===== src/rtl/pipeline_hazard_ctrl.sv =====
// rtl/pipeline_hazard_ctrl.sv - five-stage pipeline enable/flush sequencing, shared memory port arbitration, stall counter
module pipeline_hazard_ctrl #(
  parameter int CNT_W = 16
) (
  input  logic             CLK,
  input  logic             RST,
  input  logic             ihit,
  input  logic             dhit,
  input  logic             dmemreq,
  input  logic             idex_memread,
  input  logic [4:0]       idex_rt,
  input  logic [4:0]       ifid_rs,
  input  logic [4:0]       ifid_rt,
  input  logic             branch_taken,
  input  logic             jump_id,
  input  logic             halt_wb,
  output logic             pc_en,
  output logic             ifid_en,
  output logic             idex_en,
  output logic             exmem_en,
  output logic             memwb_en,
  output logic             ifid_flush,
  output logic             idex_flush,
  output logic             exmem_flush,
  output logic             igrant,
  output logic             dgrant,
  output logic             halted,
  output logic [CNT_W-1:0] stall_count
);

  typedef enum logic [1:0] {RUN, MEMWAIT, HALT} state_t;

  state_t             state_q, state_d;
  logic               halted_q, halted_d;
  logic [CNT_W-1:0]   stall_count_q, stall_count_d;

  logic active;
  logic advance;
  logic load_use;
  logic lu_stall;

  // Memory port arbitration and hazard detection; data side keeps the port until dhit
  always_comb begin
    active   = !RST && (state_q != HALT);
    dgrant   = active && (dmemreq || (state_q == MEMWAIT));
    igrant   = active && !dgrant;
    advance  = active && (dgrant ? dhit : ihit);
    load_use = idex_memread && (idex_rt != 5'd0) &&
               ((idex_rt == ifid_rs) || (idex_rt == ifid_rt));
    lu_stall = advance && !branch_taken && load_use;
  end

  // Latch enable/flush selection, first matching hazard wins
  always_comb begin
    pc_en       = 1'b0;
    ifid_en     = 1'b0;
    idex_en     = 1'b0;
    exmem_en    = 1'b0;
    memwb_en    = 1'b0;
    ifid_flush  = 1'b0;
    idex_flush  = 1'b0;
    exmem_flush = 1'b0;
    if (advance) begin
      ifid_en  = 1'b1;
      idex_en  = 1'b1;
      exmem_en = 1'b1;
      memwb_en = 1'b1;
      if (branch_taken) begin
        pc_en       = 1'b1;
        ifid_flush  = 1'b1;
        idex_flush  = 1'b1;
        exmem_flush = 1'b1;
      end else if (load_use) begin
        ifid_en    = 1'b0;
        idex_flush = 1'b1;
      end else if (jump_id) begin
        pc_en      = 1'b1;
        ifid_flush = 1'b1;
      end else if (dgrant) begin
        // fetch lost the port this cycle, so IF/ID takes a bubble and the PC holds
        ifid_flush = 1'b1;
      end else begin
        pc_en = 1'b1;
      end
    end
  end

  // Next state, halted flag and saturating stall counter
  always_comb begin
    state_d       = state_q;
    stall_count_d = stall_count_q;
    case (state_q)
      RUN: begin
        if (halt_wb && advance)      state_d = HALT;
        else if (dmemreq && !dhit)   state_d = MEMWAIT;
      end
      MEMWAIT: begin
        if (halt_wb && advance)      state_d = HALT;
        else if (dhit || !dmemreq)   state_d = RUN;
      end
      HALT:    state_d = HALT;
      default: state_d = RUN;
    endcase
    halted_d = (state_d == HALT);
    if (active && (!advance || lu_stall) && (stall_count_q != {CNT_W{1'b1}}))
      stall_count_d = stall_count_q + {{(CNT_W-1){1'b0}}, 1'b1};
  end

  // State register with synchronous reset
  always_ff @(posedge CLK) begin
    if (RST) begin
      state_q       <= RUN;
      halted_q      <= 1'b0;
      stall_count_q <= '0;
    end else begin
      state_q       <= state_d;
      halted_q      <= halted_d;
      stall_count_q <= stall_count_d;
    end
  end

  assign halted      = halted_q;
  assign stall_count = stall_count_q;

endmodule

===== config.mk =====
export PLATFORM = asap7
export DESIGN_NAME = pipeline_hazard_ctrl
export DESIGN_NICKNAME = d
export VERILOG_FILES = /design/src/rtl/pipeline_hazard_ctrl.sv
export SDC_FILE = /design/constraint.sdc
export NUM_CORES = 1
export LEC_CHECK = 0
export BUFFER_PORTS_ARGS = -buffer_cell BUFx2_ASAP7_75t_R
export CAP_MARGIN = 20
export CORE_MARGIN = 1.5
export CORE_UTILIZATION = 50
export CORNER = WC
export CTS_CLUSTER_SIZE = 25
export DETAILED_ROUTE_END_ITERATION = 10
export PLACE_DENSITY = 0.81
export SYNTH_ARGS = -nofsm -noshare
export SYNTH_HDL_FRONTEND = slang
export SYNTH_SLANG_ARGS = --single-unit
export TNS_END_PERCENT = 20

===== constraint.sdc =====
# times in ps, capacitances in fF
create_clock -name CLK -period 570 [get_ports CLK]
set_input_delay 114 -clock CLK [delete_from_list [all_inputs] [get_ports CLK]]
set_output_delay 114 -clock CLK [all_outputs]
set_load 10 [all_outputs]

==> results.txt, run 1 <==
----------------------------------------------------
[Synth]
  Synth Instances ... approximately 140
  Number of register bits inferred by synthesis ... 18
  Top-count cell post-synth ... INVx1
  Synth area leaders ... DFFHQNx1, XOR2x2, AND3x1
  Share of synthesized flip-flops with an asynchronous set or reset ... 0%
  Portion of the post-synthesis area used by sequential elements ... 29.6%
  Area share of the leading cell type in the synthesized netlist ... 29.6%
  Number of nets in the synthesized netlist ... approximately 170
  Post-Synthesis Mean Instance Area ... ~0.12 um^2
  Warnings, synthesis ... 1
  Cell types with the highest counts after synthesis ... INVx1, DFFHQNx1, AND3x1
  Ys flop type ... DFFHQNx1
  Count of cell types in the netlist ... 31
  Dominant cell type by area after synthesis ... DFFHQNx1
  Mapped Area ... 17.7 um^2

[Placed design]
  Post-DP HPWL ... 328 um
  Number of cells after detailed placement ... about 230
  Weighted congestion at the end of routability-driven global placement ... between 0.5 and 0.6
  Total of buffers placed on input and output ports ... 50

[Finish]
  Fraction of final layout cells sized beyond drive strength 1 ... 53.3%
  Non-filler instance count after layout ... 239
  Net count of the finished layout ... ~220
  Utilization after layout ... 68.0%
  Area added between synthesis and finish ... 29.1%
  Number of antenna cells inserted ... 0

[Worst setup path]
  Nature of the critical path endpoint ... output port
  FF-to-FF Start ... stall_count[3]
  Data arrival time at the worst-slack endpoint ... 439 ps
  Kind of start point of the critical path ... register
  Critical path class ... reg2out
  Reg2Reg Setup Slack ... 48 ps
  FF-to-FF path depth ... 6
  Critical Path Fanout Max ... 5
  Required time at the endpoint of the critical path ... 456 ps
  Chain of cells forming the critical path ... XNOR2x2 -> AND3x1 -> AOI22x1 -> BUFx3 -> NOR2x2 -> OA21x2 -> BUFx4f
  Highest cell delay on the worst timing path ... approximately 100 ps
  Reg2reg end ... stall_count[12]
  Worst path slowest cell ... DFFHQNx1

[Route]
  DRC ... 0
  DRC marker count from the first detailed-route iteration ... 25
  Routed via count ... 1423
  Total length of routed wires ... 390 um
  First-pass detailed-route iteration total ... 2
  Final ANT Viol Nets ... 0
  Routed length per instance ... around 1.6 um
  Vias per Instance ... just under 6

[Run status]
  Outcome ... finished clean

[Timing]
  Final worst clock skew ... 6.29 ps
  Final Hold Viols ... 0
  Setup-violating endpoint count in the final report ... 0
  Maximum achievable frequency ... 1.81 GHz
  Final worst path period share ... 97.0%
  Final-layout setup total negative slack ... 0 ps
  Number of pins with negative max-slew slack in the final report ... 0
  Least-Margin Pin Slew ... about 120 ps
  Min Clock Period, post-route ... 553 ps
  Smallest hold slack ... approximately 77 ps
  Unrepaired setup endpoints after global routing ... no
  Relative max-transition margin ... 63.5%

[Clock network]
  H-tree depth ... 1
  Maximum root-to-sink buffer count ... 2
  Clk pin slew, worst setup/hold paths ... about 47 ps
  Clock sinks ... 18
  Later-pin clock latency in the skew report ... ~67 ps
  Clock tree from TritonCTS ... built
  Total clock buffers created by CTS ... 3
  Clk root buf ... BUFx2

[Die]
  Ports placed on the boundary ... about 50
  Die Wd ... 8.96 um
  Initial standard-cell utilization of the core ... 52.7%
  Core Footprint ... between 30 and 40 um^2
  # rows ... 21
  Total Die Area ... 80.2 um^2
  Vertical extent of the die ... 8.96 um

[Global routing]
  Wire length of the first global-routing pass ... 629 um
  All-layer global routing usage ... under 10%
  Number of global-route vias before repair ... 1426
  Largest net degree at the start of global routing ... 15
  Total global routing overflow ... 0

[Pwr]
  Leakage power ... 300 nW
  Max VDD drop ... 1.56 mV
  Power density normalized to cell area ... 3060 nW/um^2

[Job]
  Maximum capacitance violations ... 0

[Worst hold path]
  Cell depth of the worst hold path ... 3
  Start point of the worst hold path ... dhit
  Worst min-delay path class ... in2reg
  Capture endpoint of the worst hold path ... state_q[0]

----------------------------------------------------
-- metal layers --
metal,vias up,GRT usage [%],wire [um]
M1,584,-,-
M2,717,11.0,122
M3,78,12.6,197
M4,44,2.66,27
M5,0,4.00,42
M6,0,0,0
M7,-,0,0
-- through the flow --
stage / power, mW / worst slack (ps) / instance area, um^2
after floorplan: 0.0503 / 2.02 / 18.1
after global placement: 0.0545 / 25.7 / 22.1
after detailed placement: 0.0547 / 20.3 / 22.1
after CTS: 0.0695 / 0.441 / 22.6
after global routing: 0.0720 / 2.56 / 22.9
final: 0.0701 / 16.8 / 22.9
-- worst max-delay path by stage --
stage,from,to,slack [ps],cells after the start
6_report,state_q[0],ifid_flush,17,7
5_1_grt,state_q[1],ifid_flush,3,7
4_1_cts,state_q[0],pc_en,0.4,7
3_5_place_dp,idex_rt[4],ifid_flush,20,7
3_3_place_gp,idex_rt[4],pc_en,26,7
2_1_floorplan,RST,ifid_flush,2,8
-- report_power, final --
part           leakage [nW]  internal (mW)  switching [mW]
Combinational           249        0.00971          0.0139
Sequential             45.8         0.0301        0.000505
Clock                  4.71        0.00671         0.00894
Total                   300         0.0465          0.0233
-- state kept, by name (all words and copies together), names as in the netlist --
name         cells
stall_count     16
state_q          2
-- layout make-up --
type / count / area [um^2]
Timing Repair Buffer: 58 / 4.40
Multi-Input combinational cell: 92 / 10.5
Sequential cell: 18 / 5.25
Tap cell: 42 / 1.22
Inverter: 25 / 1.18
Clock buffer: 4 / 0.335
Fill cell: 202 / 10.8
-- cell usage in the layout (no fill, tap or decap), drive strengths merged, types with 5 or more instances in the layout --
| cell type | synthesis | final |
|---|---|---|
| OR3 | 8 | 8 |
| AND3 | 13 | 13 |
| XOR2 | 10 | 10 |
| AND2 | 6 | 6 |
| AO21 | 8 | 8 |
| NOR2 | 6 | 6 |
| DFFHQN | 18 | 18 |
| BUF | 9 | 62 |
| OA21 | 7 | 7 |
| OR5 | 5 | 5 |
| INV | 25 | 25 |
-- critical path, delay by kind of cell (launching register included) --
family                    cells  cell delay [ps]
xor gates and xnor gates      1               51
buffers and inverters         2               83
and+or+nand+nor               2               66
DFF                           1              104
AOI/OAI and AO/OA             2               67
-- what timing repair did --
item                                    in CTS  in global routing
pin swaps                                    0                  1
gates resized for setup                      0                  5
endpoints found under the setup margin       2                  2
hold buffers                                 0                  0
setup buffers                                2                  2
-- logic make-up (layout without fill, tap and decap cells) --
| family | after synthesis | count (layout) | share of synthesized area (%) |
|---|---|---|---|
| buffers and inverters | 34 | 87 | 11.6 |
| AO/OA/AOI/OAI | 31 | 31 | 21.3 |
| AND/OR/NAND/NOR | 47 | 47 | 24.8 |
| XOR/XNOR | 14 | 14 | 12.7 |
| flip-flops | 18 | 18 | 29.6 |
(Power assumes the default switching activity.)
==> run 2, diff against run 1 <==
--- a/config.mk
+++ b/config.mk
@@ -8,11 +8,12 @@
 export BUFFER_PORTS_ARGS = -buffer_cell BUFx2_ASAP7_75t_R
 export CAP_MARGIN = 20
 export CORE_MARGIN = 1.5
-export CORE_UTILIZATION = 50
+export CORE_UTILIZATION = 52
 export CORNER = WC
+export CTS_BUF_LIST = BUFx4_ASAP7_75t_R
 export CTS_CLUSTER_SIZE = 25
 export DETAILED_ROUTE_END_ITERATION = 10
-export PLACE_DENSITY = 0.81
+export PLACE_DENSITY = 0.83
 export SYNTH_ARGS = -nofsm -noshare
 export SYNTH_HDL_FRONTEND = slang
 export SYNTH_SLANG_ARGS = --single-unit
==> results.txt, run 2 (same netlist as run 1, synthesis figures left out) <==
----------------------------------------------------
[Run status]
  Outcome ... finished clean

[Finish]
  Utilization after layout ... 70.3% (+2.3 points)
  Area taken by multi-input logic gates ... 10.5 um^2 (unchanged)
  Area added between synthesis and finish ... 29.8%
  Net count of the finished layout ... 224 (+0.90%)
  Number of antenna cells inserted ... 0 (unchanged)
  Largest register FFs ... 16 (unchanged)
  Leading cell type in the layout, fill and taps excluded ... BUFx2
  Fraction of final layout cells sized beyond drive strength 1 ... 53.8% (+0.47 points)
  Fill count ... 173 (-14%)
  Commonest cells after routing, fill and taps aside ... BUFx2, INVx1, DFFHQNx1, AND3x1, XOR2x2
  FF+latch area ... 5.25 um^2 (unchanged)
  Post-route standard cell area excluding fillers ... 23.0 um^2 (+0.57%)

[Clock network]
  Total of hold buffers inserted after clock tree synthesis ... 0 (unchanged)
  Total clock buffers created by CTS ... 3 (unchanged)
  Maximum root-to-sink buffer count ... 2 (unchanged)
  Clk pin slew, worst setup/hold paths ... 33 ps (-14 ps)
  Later-pin clock latency in the skew report ... 74 ps (+7 ps)
  Clock sinks ... 18 (unchanged)
  Clk root buf ... BUFx4
  H-tree depth ... 1 (unchanged)
  Clock tree from TritonCTS ... built

[Global routing]
  Total global routing overflow ... 0 (unchanged)
  Largest net degree at the start of global routing ... 16 (+1)
  Number of global-route vias before repair ... 1470 (+3.1%)
  Wire length of the first global-routing pass ... 627 um (-0.32%)
  All-layer global routing usage ... 6.09% (-0.069 points)

[Die]
  Die Wd ... 8.84 um (-1.3%)
  Total Die Area ... 78.2 um^2 (-2.6%)
  Ports placed on the boundary ... 51 (unchanged)
  # rows ... 21 (unchanged)
  Initial standard-cell utilization of the core ... 54.2% (+1.5 points)
  Core Footprint ... 32.8 um^2 (-2.7%)
  Vertical extent of the die ... 8.84 um (-1.3%)

[Job]
  Maximum capacitance violations ... 0 (unchanged)

[Timing]
  Maximum achievable frequency ... 1.78 GHz (-1.6%)
  Setup-violating endpoint count in the final report ... 0 (unchanged)
  Number of pins with negative max-slew slack in the final report ... 0 (unchanged)
  Min Clock Period, post-route ... 562 ps (+8.88 ps)
  Relative max-transition margin ... 62.9% (-0.53 points)
  Least-Margin Pin Slew ... 119 ps (+1.70 ps)
  Final-layout setup total negative slack ... 0 ps (unchanged)
  Unrepaired setup endpoints after global routing ... yes
  Minimum setup slack in the final design ... 7.94 ps (-8.88 ps)
  Final worst path period share ... 98.6% (+1.6 points)
  Final Hold Viols ... 0 (unchanged)
  Final worst clock skew ... 3.36 ps (-2.93 ps)

[Worst setup path]
  Critical Path Fanout Max ... 5 (unchanged)
  Beginning of the critical path ... state_q[1]
  Data arrival time at the worst-slack endpoint ... 448 ps (+9 ps)
  FF-to-FF Start ... stall_count[3]
  Critical path class ... reg2out
  CP endpoint ... pc_en
  Nature of the critical path endpoint ... output port
  Reg2reg end ... stall_count[13]
  FF-to-FF path depth ... 6 (unchanged)
  Kind of start point of the critical path ... register
  Reg2Reg Setup Slack ... 51 ps (+3 ps)
  Required time at the endpoint of the critical path ... 456 ps (about the same)

[Pwr]
  Power density normalized to cell area ... 3130 nW/um^2 (+2.4%)
  Max VDD drop ... 2.43 mV (+55%)
  Leakage power ... 302 nW (+0.86%)
  Final Total Pwr ... 0.0722 mW (+3.0%)

[Placed design]
  Weighted congestion at the end of routability-driven global placement ... 0.520 (-0.57%)
  Total of buffers placed on input and output ports ... 50 (unchanged)
  Post-DP HPWL ... 333 um (+1.6%)
  Post-DP Area ... 22.1 um^2 (unchanged)
  Post-Place Setup Slack ... 21.0 ps (+0.701 ps)

[Route]
  Routed via count ... 1436 (+0.91%)
  Total length of routed wires ... 390 um (unchanged)
  Detailed-routed wire length on M3 ... 199 um (+1.0%)
  First-pass detailed-route iteration total ... 2 (unchanged)
  Final ANT Viol Nets ... 0 (unchanged)
  DRC ... 0 (unchanged)
  DRC marker count from the first detailed-route iteration ... 21 (-16%)
  Routed M2 length ... 120 um (-1.6%)
  Routed length per instance ... 1.62 um (-0.83%)
  Detailed-routed wire length on M4 ... 26 um (-3.7%)
  Vias per Instance ... 5.96 (about the same)

[Worst hold path]
  Worst min-delay path class ... in2reg
  Cell depth of the worst hold path ... 3 (unchanged)

----------------------------------------------------
run 2: cell types whose count changed in the layout (fill, tap and decap cells not counted):
cell	delta
BUFx4	+3
INVx2	+1
BUFx4f	-2
run 2: timing repair:
item,4_1_cts,5_1_grt
pin swaps,0,1
setup buffers,2,4
gates resized for setup,3,3
setup endpoints to repair,2,2
run 2: report_power, final:
| group | switching (mW) | internal [mW] | total [mW] |
|---|---|---|---|
| clock network | 0.00975 | 0.00781 | 0.0176 |
| registers | 0.000529 | 0.0302 | 0.0307 |
| logic | 0.0138 | 0.00983 | 0.0239 |
run 2: through the flow:
stage,std cells,hold slack [ps]
after floorplan,144,80.3
after global placement,231,84.7
after detailed placement,231,89.1
after CTS,237,70.4
after global routing,241,69.8
final,241,69.5
run 2: worst min path at each step:
stage,startpoint,endpoint,slack (ps)
2_1_floorplan,stall_count[15],stall_count[15],80
4_1_cts,dhit,state_q[0],70
3_3_place_gp,stall_count[4],stall_count[4],85
5_1_grt,dhit,state_q[0],70
6_report,dhit,state_q[0],70
3_5_place_dp,stall_count[4],stall_count[4],89
run 2: layer usage:
layer | part of all wire [%] | vias up | track usage [%]
M7 | 0 | - | 0
M6 | 0 | 0 | 0
M5 | 11 | 0 | 4.07
M4 | 6.7 | 45 | 2.22
M3 | 51 | 74 | 12.8
M2 | 31 | 728 | 10.6
M1 | - | 589 | -
run 2: critical path: stages (launching register included):
cell and delay, ps:
DFFHQNx1 104, XNOR2x2 64, AND3x1 32, AOI22x1 33, INVx3 21, AO21x1 39, OA21x2 39, BUFx4f 40
run 2: area by class of cell:
class | count | area share (%)
clock inverters | 1 | 0.253
flip-flops and latches | 18 | 22.8
repair buffers | 60 | 19.6
multi-input cells | 92 | 45.6
clock buffers | 3 | 1.33
well taps | 42 | 5.32
inverters | 25 | 5.13
